===== src/rtl/multicycle_control_pkg.sv =====
// Shared definitions for the multicycle MIPS sequencer: opcodes, FSM states,
// datapath select encodings and the control-vector struct.
package mips_defs;

   // Primary opcodes (instruction[31:26]) the sequencer understands
   localparam logic [5:0] OP_RTYPE = 6'b000000;
   localparam logic [5:0] OP_LW    = 6'b100011;
   localparam logic [5:0] OP_SW    = 6'b101011;
   localparam logic [5:0] OP_BEQ   = 6'b000100;
   localparam logic [5:0] OP_J     = 6'b000010;
   localparam logic [5:0] OP_ADDI  = 6'b001000;

   // Sequencer states; encodings 12..15 are unused and recover to FETCH
   typedef enum logic [3:0] {
      ST_FETCH     = 4'd0,
      ST_DECODE    = 4'd1,
      ST_MEM_ADDR  = 4'd2,
      ST_MEM_READ  = 4'd3,
      ST_MEM_WB    = 4'd4,
      ST_MEM_WRITE = 4'd5,
      ST_R_EXEC    = 4'd6,
      ST_R_WB      = 4'd7,
      ST_BRANCH    = 4'd8,
      ST_JUMP      = 4'd9,
      ST_I_EXEC    = 4'd10,
      ST_I_WB      = 4'd11
   } state_t;

   // ALU operation select
   typedef enum logic [1:0] {
      ALUOP_ADD   = 2'b00,
      ALUOP_SUB   = 2'b01,
      ALUOP_FUNCT = 2'b10
   } aluop_t;

   // ALU B operand select
   typedef enum logic [1:0] {
      SRCB_RT     = 2'b00,
      SRCB_FOUR   = 2'b01,
      SRCB_IMM    = 2'b10,
      SRCB_IMM_SH = 2'b11
   } alusrcb_t;

   // Next-PC source select
   typedef enum logic [1:0] {
      PCSRC_ALU    = 2'b00,
      PCSRC_ALUOUT = 2'b01,
      PCSRC_JUMP   = 2'b10
   } pcsrc_t;

   // Full datapath control vector produced by the decoder
   typedef struct packed {
      logic       pc_write;
      logic       pc_write_cond;
      logic       i_or_d;
      logic       mem_read;
      logic       mem_write;
      logic       ir_write;
      logic       mem_to_reg;
      logic       reg_dst;
      logic       reg_write;
      logic       alu_src_a;
      alusrcb_t   alu_src_b;
      aluop_t     alu_op;
      pcsrc_t     pc_source;
   } ctrl_t;

   // True for opcodes that DECODE can dispatch
   function automatic logic is_legal_op(input logic [5:0] op);
      return (op == OP_RTYPE) || (op == OP_LW) || (op == OP_SW) ||
             (op == OP_BEQ)   || (op == OP_J)  || (op == OP_ADDI);
   endfunction

endpackage


===== src/rtl/multicycle_control_decode.sv =====
// Combinational state -> control-vector decoder. Only the FETCH
// IRWrite/PCWrite pair looks at mem_ready; everything else is pure state.
module control_decode
   import mips_defs::*;
(
   input  state_t i_state,
   input  logic   i_mem_ready,
   output ctrl_t  o_ctrl
);

   // Per-state control assertions; anything not named stays 0
   always_comb begin
      o_ctrl = '0;
      case (i_state)
         ST_FETCH: begin
            o_ctrl.mem_read  = 1'b1;
            o_ctrl.alu_src_b = SRCB_FOUR;
            o_ctrl.ir_write  = i_mem_ready;
            o_ctrl.pc_write  = i_mem_ready;
         end
         ST_DECODE: begin
            o_ctrl.alu_src_b = SRCB_IMM_SH;
         end
         ST_MEM_ADDR: begin
            o_ctrl.alu_src_a = 1'b1;
            o_ctrl.alu_src_b = SRCB_IMM;
         end
         ST_MEM_READ: begin
            o_ctrl.mem_read = 1'b1;
            o_ctrl.i_or_d   = 1'b1;
         end
         ST_MEM_WB: begin
            o_ctrl.mem_to_reg = 1'b1;
            o_ctrl.reg_write  = 1'b1;
         end
         ST_MEM_WRITE: begin
            o_ctrl.mem_write = 1'b1;
            o_ctrl.i_or_d    = 1'b1;
         end
         ST_R_EXEC: begin
            o_ctrl.alu_src_a = 1'b1;
            o_ctrl.alu_src_b = SRCB_RT;
            o_ctrl.alu_op    = ALUOP_FUNCT;
         end
         ST_R_WB: begin
            o_ctrl.reg_dst   = 1'b1;
            o_ctrl.reg_write = 1'b1;
         end
         ST_BRANCH: begin
            o_ctrl.alu_src_a     = 1'b1;
            o_ctrl.alu_src_b     = SRCB_RT;
            o_ctrl.alu_op        = ALUOP_SUB;
            o_ctrl.pc_write_cond = 1'b1;
            o_ctrl.pc_source     = PCSRC_ALUOUT;
         end
         ST_JUMP: begin
            o_ctrl.pc_write  = 1'b1;
            o_ctrl.pc_source = PCSRC_JUMP;
         end
         ST_I_EXEC: begin
            o_ctrl.alu_src_a = 1'b1;
            o_ctrl.alu_src_b = SRCB_IMM;
         end
         ST_I_WB: begin
            o_ctrl.reg_write = 1'b1;
         end
         default: o_ctrl = '0;
      endcase
   end

endmodule


===== src/rtl/multicycle_control.sv =====
// Multicycle MIPS sequencer: state register, next-state dispatch, memory
// handshake stalls and a retired-instruction counter.
module multicycle_control
   import mips_defs::*;
#(
   parameter int CNT_W = 32
) (
   input  logic             clk,
   input  logic             rst,
   input  logic [5:0]       opcode,
   input  logic             mem_ready,
   output logic             PCWrite,
   output logic             PCWriteCond,
   output logic             IorD,
   output logic             memRead,
   output logic             memWrite,
   output logic             IRWrite,
   output logic             memToReg,
   output logic             regDst,
   output logic             regWrite,
   output logic             aluSrcA,
   output logic [1:0]       aluSrcB,
   output logic [1:0]       aluOp,
   output logic [1:0]       PCSource,
   output logic             illegal_op,
   output logic [CNT_W-1:0] retired
);

   state_t           r_state;
   state_t           w_next_state;
   state_t           w_dec_state;
   logic             w_retire;
   ctrl_t            w_ctrl;
   logic [CNT_W-1:0] r_retired;

   // Holding reset presents the FETCH decode regardless of the stored state
   assign w_dec_state = rst ? ST_FETCH : r_state;

   control_decode u_decode (
      .i_state     (w_dec_state),
      .i_mem_ready (mem_ready),
      .o_ctrl      (w_ctrl)
   );

   // Next-state dispatch; memory states stall until mem_ready
   always_comb begin
      w_next_state = ST_FETCH;
      case (r_state)
         ST_FETCH:     w_next_state = mem_ready ? ST_DECODE : ST_FETCH;
         ST_DECODE: begin
            case (opcode)
               OP_RTYPE:     w_next_state = ST_R_EXEC;
               OP_LW, OP_SW: w_next_state = ST_MEM_ADDR;
               OP_BEQ:       w_next_state = ST_BRANCH;
               OP_J:         w_next_state = ST_JUMP;
               OP_ADDI:      w_next_state = ST_I_EXEC;
               default:      w_next_state = ST_FETCH;
            endcase
         end
         ST_MEM_ADDR: begin
            if (opcode == OP_LW)      w_next_state = ST_MEM_READ;
            else if (opcode == OP_SW) w_next_state = ST_MEM_WRITE;
            else                      w_next_state = ST_FETCH;
         end
         ST_MEM_READ:  w_next_state = mem_ready ? ST_MEM_WB : ST_MEM_READ;
         ST_MEM_WB:    w_next_state = ST_FETCH;
         ST_MEM_WRITE: w_next_state = mem_ready ? ST_FETCH : ST_MEM_WRITE;
         ST_R_EXEC:    w_next_state = ST_R_WB;
         ST_R_WB:      w_next_state = ST_FETCH;
         ST_BRANCH:    w_next_state = ST_FETCH;
         ST_JUMP:      w_next_state = ST_FETCH;
         ST_I_EXEC:    w_next_state = ST_I_WB;
         ST_I_WB:      w_next_state = ST_FETCH;
         default:      w_next_state = ST_FETCH;
      endcase
   end

   // An instruction retires on the cycle its final state hands back to FETCH
   always_comb begin
      w_retire = 1'b0;
      case (r_state)
         ST_MEM_WB, ST_R_WB, ST_BRANCH, ST_JUMP, ST_I_WB: w_retire = 1'b1;
         ST_MEM_WRITE:                                    w_retire = mem_ready;
         default:                                         w_retire = 1'b0;
      endcase
   end

   // State and retired counter; reset wins over any pending transition
   always_ff @(posedge clk) begin
      if (rst) begin
         r_state   <= ST_FETCH;
         r_retired <= '0;
      end else begin
         r_state <= w_next_state;
         if (w_retire) r_retired <= r_retired + CNT_W'(1);
      end
   end

   assign PCWrite     = w_ctrl.pc_write;
   assign PCWriteCond = w_ctrl.pc_write_cond;
   assign IorD        = w_ctrl.i_or_d;
   assign memRead     = w_ctrl.mem_read;
   assign memWrite    = w_ctrl.mem_write;
   assign IRWrite     = w_ctrl.ir_write;
   assign memToReg    = w_ctrl.mem_to_reg;
   assign regDst      = w_ctrl.reg_dst;
   assign regWrite    = w_ctrl.reg_write;
   assign aluSrcA     = w_ctrl.alu_src_a;
   assign aluSrcB     = w_ctrl.alu_src_b;
   assign aluOp       = w_ctrl.alu_op;
   assign PCSource    = w_ctrl.pc_source;
   assign illegal_op  = !rst && (r_state == ST_DECODE) && !is_legal_op(opcode);
   assign retired     = r_retired;

endmodule


===== config.mk =====
export PLATFORM = ihp-sg13g2
export DESIGN_NAME = multicycle_control
export DESIGN_NICKNAME = d
export VERILOG_FILES = /design/src/rtl/multicycle_control_pkg.sv /design/src/rtl/multicycle_control_decode.sv /design/src/rtl/multicycle_control.sv
export SDC_FILE = /design/constraint.sdc
export NUM_CORES = 1
export LEC_CHECK = 0
export ABC_CLOCK_PERIOD_IN_PS = 2100
export BUFFER_PORTS_ARGS = -buffer_cell sg13g2_buf_2
export CORE_ASPECT_RATIO = 1.1
export CORE_UTILIZATION = 55
export CTS_CLUSTER_DIAMETER = 120
export DETAILED_ROUTE_END_ITERATION = 16
export PLACE_DENSITY = 0.81
export SYNTH_ARGS = -nofsm -noshare
export SYNTH_HDL_FRONTEND = slang
export SYNTH_HIERARCHICAL = 1
export SYNTH_SLANG_ARGS = --single-unit

===== constraint.sdc =====
create_clock -name clk -period 2.1 [get_ports clk]
set_input_delay 0.525 -clock clk [delete_from_list [all_inputs] [get_ports clk]]
set_output_delay 0.525 -clock clk [all_outputs]
set_load 0.01 [all_outputs]

==> summary.txt, run 1 <==
Timing
  • Slew Limit Fails: 0
  • Minimum clock period: between 1.5 and 2 ns
  • Period utilisation layout: 0.896
  • Total negative slack: 0 ns
  • Layout Skew: around 0.0057 ns
  • Peak Freq: 532 MHz
  • Final hold violation count: 0
  • RSZ-0062 raised after global routing: no
  • Final WS setup: ~0.22 ns
  • Max-fanout violation count: 0
  • Worst slew margin: 0.836
  • Setup Viol. Count Final: 0
  • Worst-Margin Slew: just over 0.4 ns

GRT
  • Global-route wire length before repair: approximately 13 mm
  • Vias in the first global route: ~2300
  • GRT Total Usage: 0.0755
  • Gr ovfl total: 0
  • Antenna violations before repair: 0
  • Largest net degree at the start of global routing: 9

Drt
  • WL/cell: about 20 µm
  • Initial DRC Count: roughly 160
  • Wire length reported by the detailed router: approximately 8.2 mm
  • Wire length on Metal4: about 170 µm
  • Detail Route Metal3 WL: 3.50 mm
  • DRT Metal2 WL: about 4.6 mm
  • Antenna-violating nets left: 0
  • DR vias: between 2000 and 2500
  • Residual DRC: 0
  • Avg Vias per Cell: between 5 and 6
  • DR pass1 iterations: 4

Synthesis
  • Distinct cells, synth: 34
  • Ys flop type: dfrbpq_1
  • Warning count from the yosys run: 4
  • Post-synth top area share: 0.402
  • Cell taking the most area after synthesis: dfrbpq_1
  • Seq/Total Area, Yosys: 0.402
  • Synth top cells by count: dfrbpq_1 (36), nor2_1 (35), a21oi_1 (20), o21ai_1 (20)
  • Most common cell in the netlist: dfrbpq_1
  • Syn avg cell area: approximately 15 µm²
  • Seq cells post-synth: 36
  • Mapped Area: approximately 0.0044 mm²
  • Gate Count Post-Synth: roughly 300
  • Synth area leaders: dfrbpq_1 (40%), nor2_1 (5.8%), xor2_1 (4.6%), a21oi_1 (4.1%), o21ai_1 (4.1%)

Cells and area
  • # fillers: just over 400
  • Proportion of layout cells with a drive suffix above 1: 0.173
  • Register area: approximately 0.0018 mm²
  • Final nets: roughly 410
  • # diodes: 0
  • Multi-input logic area: ~0.0023 mm²
  • Area delta synth->final: 19.4%

CTS
  • Clock insertion delay at the later pin of the skew report: between 0.2 and 0.25 ns
  • CTS root buffer: buf_4
  • Clock Pin Slew Worst Setup and Hold Paths: 0.04 ns
  • Longest Clk Path Bufs: 2
  • Post-CTS setup repair buffer count: 0
  • H-tree Lvls: 3
  • CTS sink cnt: 36
  • Cts repair resizes: 0
  • Num CTS Buffers: 9
  • Hold buffer count at CTS: 0
  • CTS tree: done

Floorplan
  • Die Wd: between 100 and 150 µm
  • # Taps: 0
  • Chip Height: ~130 µm
  • Floorplan core area: 0.00766 mm²
  • Initial core utilization: 0.572
  • Row count: 24
  • Die ar.: 0.0155 mm²
  • IO Pins: between 50 and 60

Pwr
  • Leak pwr: ~0.17 µW
  • Power per cell area: between 200 and 300 mW/mm²
  • Sw frac: 0.154
  • Worst VDD drop: between 0.002 and 0.003 V
  • Combinational Power Share: 0.046
  • NetSw: a little over 200 µW
  • Clock power frac: 0.247
  • Flop pwr share: 0.707
  • Int Power: approximately 1100 µW

Place
  • DP Worst Slack: approximately 0.26 ns
  • Hpwl dp: roughly 6.6 mm
  • Buffers added on ports: 57
  • RD Place Congestion: just over 0.5

Critical path
  • Crit path DAT: ~1.4 ns
  • Worst path cell trace: buf_1, nor2b_1, buf_1, inv_1, nor3_1, buf_2
  • CP max stage delay: 0.26 ns
  • Most frequent CP cell: buf_1
  • CP Max Fanout: 6
  • Worst path slowest cell: nor2b_1
  • CP Launch Type: flip-flop
  • WP buf/inv: 4
  • Critical path data required time: between 1.5 and 2 ns
  • Worst setup EP type: output port
  • Critical path class: flip-flop to output port
  • Crit path max-delay family: buffers and inverters

Outcome
  • Status: finished clean

Hold path
  • Worst hold path class: flip-flop to flip-flop

Flow run
  • Max Cap Viol: 0
==> power by group through the flow <==
stage	Combinational, µW	Clock (µW)	Sequential, µW
final	60.2	325	929
after detailed placement	58.8	0	940
after global routing	67.7	367	927
after floorplan	44.0	0	939
after global placement	57.4	0	940
after CTS	58.9	337	928
==> cell families (layout without fill, tap and decap cells) <==
group                     Yosys count  count (layout)  synth area share
AOI/OAI and AO/OA                  45              45            0.0968
buffers and inverters              32             104            0.0715
xor gates and xnor gates           16              16            0.0529
and+or+nand+nor                   158             158             0.338
muxes                               9               9            0.0372
other                               1              36           0.00165
DFF                                36              36             0.402
==> worst min-delay path, cell delays in order (launching register included) <==
cell and delay [ns]:
dfrbpq_1 0.20, o21ai_1 0.05, a21oi_1 0.05
==> layout make-up <==
| cell class | count | share of cell area |
|---|---|---|
| Clock inverter | 4 | 0.00416 |
| Timing Repair Buffer | 80 | 0.131 |
| Multi-Input combinational cell | 228 | 0.440 |
| Clock buffer | 9 | 0.0249 |
| Inverter | 11 | 0.0139 |
| Sequential cell | 36 | 0.337 |
| Tie cell | 36 | 0.0499 |
==> state kept, by name, summed over array words and instances (netlist names) <==
register,flops
r_state,4
retired,32
==> placed cells by master, fill, tap and decap left out, drive strengths merged <==
cell,netlist,layout
a22oi,3,3
inv,11,15
nand3,11,11
or3,6,6
mux2,9,9
nor4,6,6
nand2,19,19
nand2b,10,10
a221oi,2,2
and3,2,2
nor2b,16,16
and4,3,3
nand4,12,12
or2,5,5
nor3,20,20
xnor2,2,2
nand3b,5,5
and2,3,3
tiehi,1,36
a21oi,20,20
o21ai,20,20
or4,5,5
buf,21,89
dfrbpq,36,36
nor2,35,35
xor2,14,14
==> final timing paths <==
path | start | end | slack, ns | depth (start not counted)
setup / recovery | r_state[1] | regDst | 0.22 | 6
hold / removal | retired[16] | retired[16] | 0.34 | 2
setup reg to reg | r_state[2] | retired[21] | 0.37 | 6
hold reg to reg | retired[16] | retired[16] | 0.34 | 2
==> layer usage <==
metal,share of wire,GRT usage,vias to the layer above
Metal5,0,0,-
Metal4,0.021,0,0
Metal3,0.43,0.116,33
Metal2,0.55,0.196,1025
Metal1,-,-,1235
==> metrics by stage <==
step	total power (µW)	utilization	cell area, µm²	std cells	hold WS, ns
after floorplan	983	-	4640	332	0.325
after global placement	997	0.663	5080	391	0.317
after detailed placement	999	0.663	5080	391	0.334
after CTS	1320	0.683	5240	404	0.347
after global routing	1360	0.683	5240	404	0.372
final	1310	0.683	5240	404	0.339
(Power assumes the default switching activity.)
==> run 2: changes to the inputs <==
CORE_UTILIZATION = 40   (was 55)
PLACE_DENSITY = default   (was 0.81)
==> summary.txt, run 2 (synthesized netlist as in run 1, its figures left out) <==
Critical path
  • Worst path slowest cell: dfrbpq_1
  • Crit path max-delay family: buffers and inverters
  • Critical path data required time: 1.57 ns (about the same)
  • Reg-to-reg endpoint: retired[8]
  • Critical path class: flip-flop to output port
  • Crit path DAT: 1.42 ns (+0.06 ns)
  • Stages on worst setup path: 7 (+1)
  • CP Max Fanout: 8 (+2)
  • R2R depth: 8 (+2)
  • Worst setup EP type: output port
  • End point of the critical path: aluSrcB[1]
  • Worst reg2reg setup slack: 0.37 ns (about the same)
  • WP buf/inv: 3 (-1)
  • CP startpoint: r_state[3]
  • Crit Reg-Reg Startpoint: r_state[0]
  • CP max stage delay: 0.26 ns (about the same)
  • CP Launch Type: flip-flop
  • Worst path cell trace: buf_1, nor2b_1, buf_1, nand2b_1, o21ai_1, nor2b_1, buf_2

Drt
  • Detail Route Metal3 WL: 3.52 mm (+0.34%)
  • Antenna-violating nets left: 0 (unchanged)
  • Residual DRC: 0 (unchanged)
  • DRT Metal2 WL: 4.90 mm (+7.2%)
  • Wire length reported by the detailed router: 8.55 mm (+3.7%)
  • Wire length on Metal4: 136 µm (-20%)
  • DR pass1 iterations: 4 (unchanged)
  • Initial DRC Count: 139 (-11%)
  • Avg Vias per Cell: 5.65 (-0.44%)
  • WL/cell: 21.3 µm (+4.5%)
  • DR top layer: Metal4
  • DR vias: 2266 (-1.2%)

Hold path
  • Worst hold path class: flip-flop to flip-flop

Cells and area
  • Max reg flops: 32 (unchanged)
  • Finished Layout Cells: 401 (-0.74%)
  • Final nets: 408 (-0.73%)
  • Most common cell after layout, fill and taps aside: buf_2
  • Proportion of layout cells with a drive suffix above 1: 0.177 (+0.00379)
  • Commonest non-fill, non-tap cells in the layout: buf_2 (58), dfrbpq_1 (36), tiehi (36)
  • Area delta synth->final: 18.9%
  • # diodes: 0 (unchanged)
  • Util after Layout: 0.496 (-0.187)

Timing
  • Slew Limit Fails: 0 (unchanged)
  • Final hold violation count: 0 (unchanged)
  • Minimum clock period: 1.94 ns (+0.0619 ns)
  • Total negative slack: 0 ns (unchanged)
  • Peak Freq: 515 MHz (-3.2%)
  • RSZ-0062 raised after global routing: no
  • Worst-Margin Slew: 0.424 ns (+0.0130 ns)
  • Worst slew margin: 0.831 (-0.00520)
  • Max-fanout violation count: 0 (unchanged)
  • Layout Skew: 0.00595 ns (+0.000267 ns)
  • Setup Viol. Count Final: 0 (unchanged)
  • Period utilisation layout: 0.925 (+0.0295)
  • Fin Hold WS: 0.340 ns (+0.000365 ns)

CTS
  • Num CTS Buffers: 9 (unchanged)
  • H-tree Lvls: 3 (unchanged)
  • Clock Pin Slew Worst Setup and Hold Paths: 0.04 ns (about the same)
  • CTS root buffer: buf_4
  • CTS tree: done
  • Cts repair resizes: 0 (unchanged)
  • CTS sink cnt: 36 (unchanged)
  • Longest Clk Path Bufs: 2 (unchanged)
  • Post-CTS setup repair buffer count: 0 (unchanged)
  • Hold buffer count at CTS: 0 (unchanged)
  • Clock insertion delay at the later pin of the skew report: 0.22 ns (about the same)

Floorplan
  • Die Wd: 135 µm (+12%)
  • Chip Height: 145 µm (+13%)
  • Die ar.: 0.0195 mm² (+26%)
  • # Taps: 0 (unchanged)
  • Row count: 28 (+17%)
  • Initial core utilization: 0.417 (-0.155)
  • Floorplan core area: 0.0105 mm² (+37%)
  • IO Pins: 58 (unchanged)

Pwr
  • Leak pwr: 0.347 µW (+100%)
  • Int Power: 1110 µW (about the same)
  • Tot Pwr: 1320 µW (+0.11%)
  • Power per cell area: 252 mW/mm² (+0.49%)
  • Worst VDD drop: 0.00117 V (-60%)
  • Flop pwr share: 0.706 (about the same)
  • Clock power frac: 0.248 (about the same)
  • Combinational Power Share: 0.046 (about the same)
  • Sw frac: 0.155 (+0.000920)
  • NetSw: 204 µW (+0.71%)

Place
  • Buffers added on ports: 57 (unchanged)
  • Cells after DPL: 388 (-0.77%)
  • Hpwl dp: 6.85 mm (+3.4%)
  • RD Place Congestion: 0.484 (-5.6%)

GRT
  • Gr ovfl total: 0 (unchanged)
  • GRT Total Usage: 0.0607 (-0.0148)
  • Vias in the first global route: 2252 (-1.3%)
  • Global-route wire length before repair: 13.6 mm (+1.9%)
  • Antenna violations before repair: 0 (unchanged)
  • Largest net degree at the start of global routing: 9 (unchanged)

Outcome
  • Status: finished clean

Flow run
  • Max Cap Viol: 0 (unchanged)
-- run 2: changes by cell type in the layout (fill, tap and decap cells not counted) --
cell	change
buf_2	+1
buf_1	-4
-- run 2: routing by layer --
layer | global-route usage | up-vias
Metal5 | 0 | -
Metal4 | 0 | 0
Metal3 | 0.0884 | 38
Metal2 | 0.162 | 1003
Metal1 | - | 1225
-- run 2: power by group through the flow --
stage | Clock, µW | Combinational [µW] | Sequential, µW
2_1_floorplan | 0 | 44.0 | 939
3_3_place_gp | 0 | 57.9 | 940
3_5_place_dp | 0 | 58.6 | 940
4_1_cts | 335 | 58.8 | 928
5_1_grt | 363 | 68.0 | 928
6_report | 327 | 59.9 | 929
-- run 2: worst min path at each step --
stage | from | to | cells after the start
after floorplan | retired[16] | retired[16] | 2
after global placement | retired[13] | retired[13] | 2
after detailed placement | retired[13] | retired[13] | 2
after CTS | retired[13] | retired[13] | 2
after global routing | retired[16] | retired[16] | 2
final | retired[16] | retired[16] | 2
-- run 2: worst min-delay path, cell delays in order, from the launching register on --
cell and delay [ns]:
dfrbpq_1 0.20, o21ai_1 0.05, a21oi_1 0.05
-- run 2: area by class of cell --
| type | instances | area (µm²) |
|---|---|---|
| fillers | 650 | 5300 |
| multi-input cells | 228 | 2300 |
| flip-flops and latches | 36 | 1760 |
| repair buffers | 77 | 664 |
| tie cells | 36 | 261 |
| clock buffers | 9 | 131 |
| inverters | 11 | 72.6 |
| clock inverters | 4 | 21.8 |
-- run 2: metrics by stage --
stage | instance area, µm² | setup WS, ns
6_report | 5220 | 0.157
5_1_grt | 5220 | 0.0374
4_1_cts | 5220 | 0.161
3_5_place_dp | 5060 | 0.186
3_3_place_gp | 5060 | 0.216
2_1_floorplan | 4640 | 0.000913
==> run 3: changes to the inputs <==
CORE_UTILIZATION = 56   (was 40)
PLACE_DENSITY = 0.82   (was default)
==> summary.txt, run 3 (synthesized netlist as in run 1, its figures left out) <==
Place
  • RD Place Congestion: 0.506 (+4.5%)
  • Buffers added on ports: 57 (unchanged)
  • Placed cell areas: 0.00508 mm² (+0.39%)
  • Cells after DPL: 391 (+0.77%)
  • Hpwl dp: 6.51 mm (-4.9%)

CTS
  • H-tree Lvls: 3 (unchanged)
  • Cts repair resizes: 0 (unchanged)
  • Clock insertion delay at the later pin of the skew report: 0.22 ns (about the same)
  • CTS sink cnt: 36 (unchanged)
  • Hold buffer count at CTS: 0 (unchanged)
  • Clock Pin Slew Worst Setup and Hold Paths: 0.04 ns (about the same)
  • Num CTS Buffers: 9 (unchanged)
  • CTS root buffer: buf_4
  • Post-CTS setup repair buffer count: 0 (unchanged)
  • Longest Clk Path Bufs: 2 (unchanged)
  • CTS tree: done

Critical path
  • CP Max Fanout: 7 (-1)
  • Crit Reg-Reg Startpoint: r_state[3]
  • Critical path class: flip-flop to output port
  • Crit path DAT: 1.34 ns (-0.08 ns)
  • Critical path data required time: 1.57 ns (about the same)
  • Reg-to-reg endpoint: retired[27]
  • Worst setup EP type: output port
  • CP Launch Type: flip-flop
  • Worst reg2reg setup slack: 0.41 ns (+0.04 ns)
  • R2R depth: 6 (-2)

Cells and area
  • Post-route cell area: 0.00524 mm² (+0.38%)
  • # fillers: 414 (-36%)
  • Finished Layout Cells: 404 (+0.75%)
  • Max reg flops: 32 (unchanged)
  • Commonest non-fill, non-tap cells in the layout: buf_2 (57), dfrbpq_1 (36), tiehi (36)
  • Final nets: 411 (+0.74%)
  • Proportion of layout cells with a drive suffix above 1: 0.173 (-0.00379)
  • Most common cell after layout, fill and taps aside: buf_2
  • # diodes: 0 (unchanged)
  • Area delta synth->final: 19.4%

GRT
  • GRT Total Usage: 0.0778 (+0.0170)
  • Largest net degree at the start of global routing: 9 (unchanged)
  • Vias in the first global route: 2232 (-0.89%)
  • Antenna violations before repair: 0 (unchanged)
  • Gr ovfl total: 0 (unchanged)
  • Global-route wire length before repair: 13.5 mm (-0.74%)

Hold path
  • Hold Path Cell Cnt: 2 (unchanged)
  • Hold path startpoint: retired[16]
  • Worst Hold End: retired[16]
  • Worst hold path class: flip-flop to flip-flop

Floorplan
  • Die ar.: 0.0153 mm² (-22%)
  • Initial core utilization: 0.576 (+0.159)
  • Chip Height: 128 µm (-12%)
  • Row count: 24 (-14%)
  • IO Pins: 58 (unchanged)
  • # Taps: 0 (unchanged)
  • Die Wd: 119 µm (-11%)
  • Floorplan core area: 0.00762 mm² (-28%)

Pwr
  • Leak pwr: 0.166 µW (-52%)
  • Tot Pwr: 1320 µW (+0.23%)
  • Worst VDD drop: 0.00189 V (+62%)
  • Power per cell area: 252 mW/mm² (-0.16%)

Drt
  • WL/cell: 20.4 µm (-4.4%)
  • Initial DRC Count: 142 (+2.2%)
  • Avg Vias per Cell: 5.64 (-0.22%)
  • Wire length reported by the detailed router: 8.24 mm (-3.6%)
  • DR pass1 iterations: 4 (unchanged)
  • Residual DRC: 0 (unchanged)
  • Antenna-violating nets left: 0 (unchanged)
  • DR vias: 2278 (+0.53%)

Timing
  • Peak Freq: 537 MHz (+4.4%)
  • Minimum clock period: 1.86 ns (-0.0813 ns)
  • Slew Limit Fails: 0 (unchanged)
  • Layout Skew: 0.00627 ns (+0.000323 ns)
  • RSZ-0062 raised after global routing: no
  • Setup Viol. Count Final: 0 (unchanged)
  • Period utilisation layout: 0.886 (-0.0387)
  • Final hold violation count: 0 (unchanged)
  • Worst-Margin Slew: 0.355 ns (-0.0688 ns)
  • Total negative slack: 0 ns (unchanged)
  • Worst slew margin: 0.858 (+0.0274)
  • Max-fanout violation count: 0 (unchanged)

Flow run
  • Max Cap Viol: 0 (unchanged)

Outcome
  • Status: finished clean
[run 3: cell count changes in the layout (fill, tap and decap cells not counted), sizes merged]
cell,previous run,this run
buf,86,89
[run 3: through the flow]
| stage | hold WS (ns) | setup slack [ns] | utilization |
|---|---|---|---|
| finish | 0.335 | 0.239 | 0.687 |
| global route | 0.367 | 0.0782 | 0.687 |
| CTS | 0.339 | 0.251 | 0.687 |
| detailed placement | 0.327 | 0.225 | 0.667 |
| global placement | 0.310 | 0.338 | 0.667 |
| floorplan | 0.325 | 0.000913 | - |
[run 3: report_power, final]
group	internal (µW)	switching, µW	total [µW]
Combinational	21.3	38.4	59.8
Clock	163	167	329
Sequential	927	2.00	929
Total	1110	207	1320
[run 3: area by class of cell]
cell class                 count  area [µm²]  share of cell area
clock buffer                   9         131              0.0249
clock inverter                 4        21.8             0.00416
inverter                      11        72.6              0.0139
multi-input combinational    228        2300               0.440
sequential                    36        1760               0.337
tie                           36         261              0.0499
timing repair buffer          80         684               0.131
[run 3: worst max path at each step]
| stage | start | end | slack (ns) | cells past startpoint |
|---|---|---|---|---|
| after floorplan | rst | PCWriteCond | 0.0009 | 7 |
| after global placement | rst | PCWrite | 0.34 | 7 |
| after detailed placement | mem_ready | retired[27] | 0.22 | 6 |
| after CTS | r_state[2] | IorD | 0.25 | 7 |
| after global routing | r_state[2] | IorD | 0.08 | 7 |
| final | r_state[2] | IorD | 0.24 | 7 |
[run 3: metal layers]
layer   part of all wire  global-route usage  wire, µm  vias to the layer above
Metal1                 -                   -         -                     1231
Metal2              0.57               0.213      4690                     1000
Metal3              0.40               0.110      3280                       47
Metal4             0.033             0.00158       270                        0
Metal5                 0                   0         0                        -
[run 3: worst max-delay path, stage by stage (launching register included)]
cell,delay [ns]
dfrbpq_1,0.25
buf_1,0.19
inv_1,0.10
nor2_1,0.13
buf_1,0.18
xnor2_1,0.13
nor2_1,0.05
buf_2,0.08
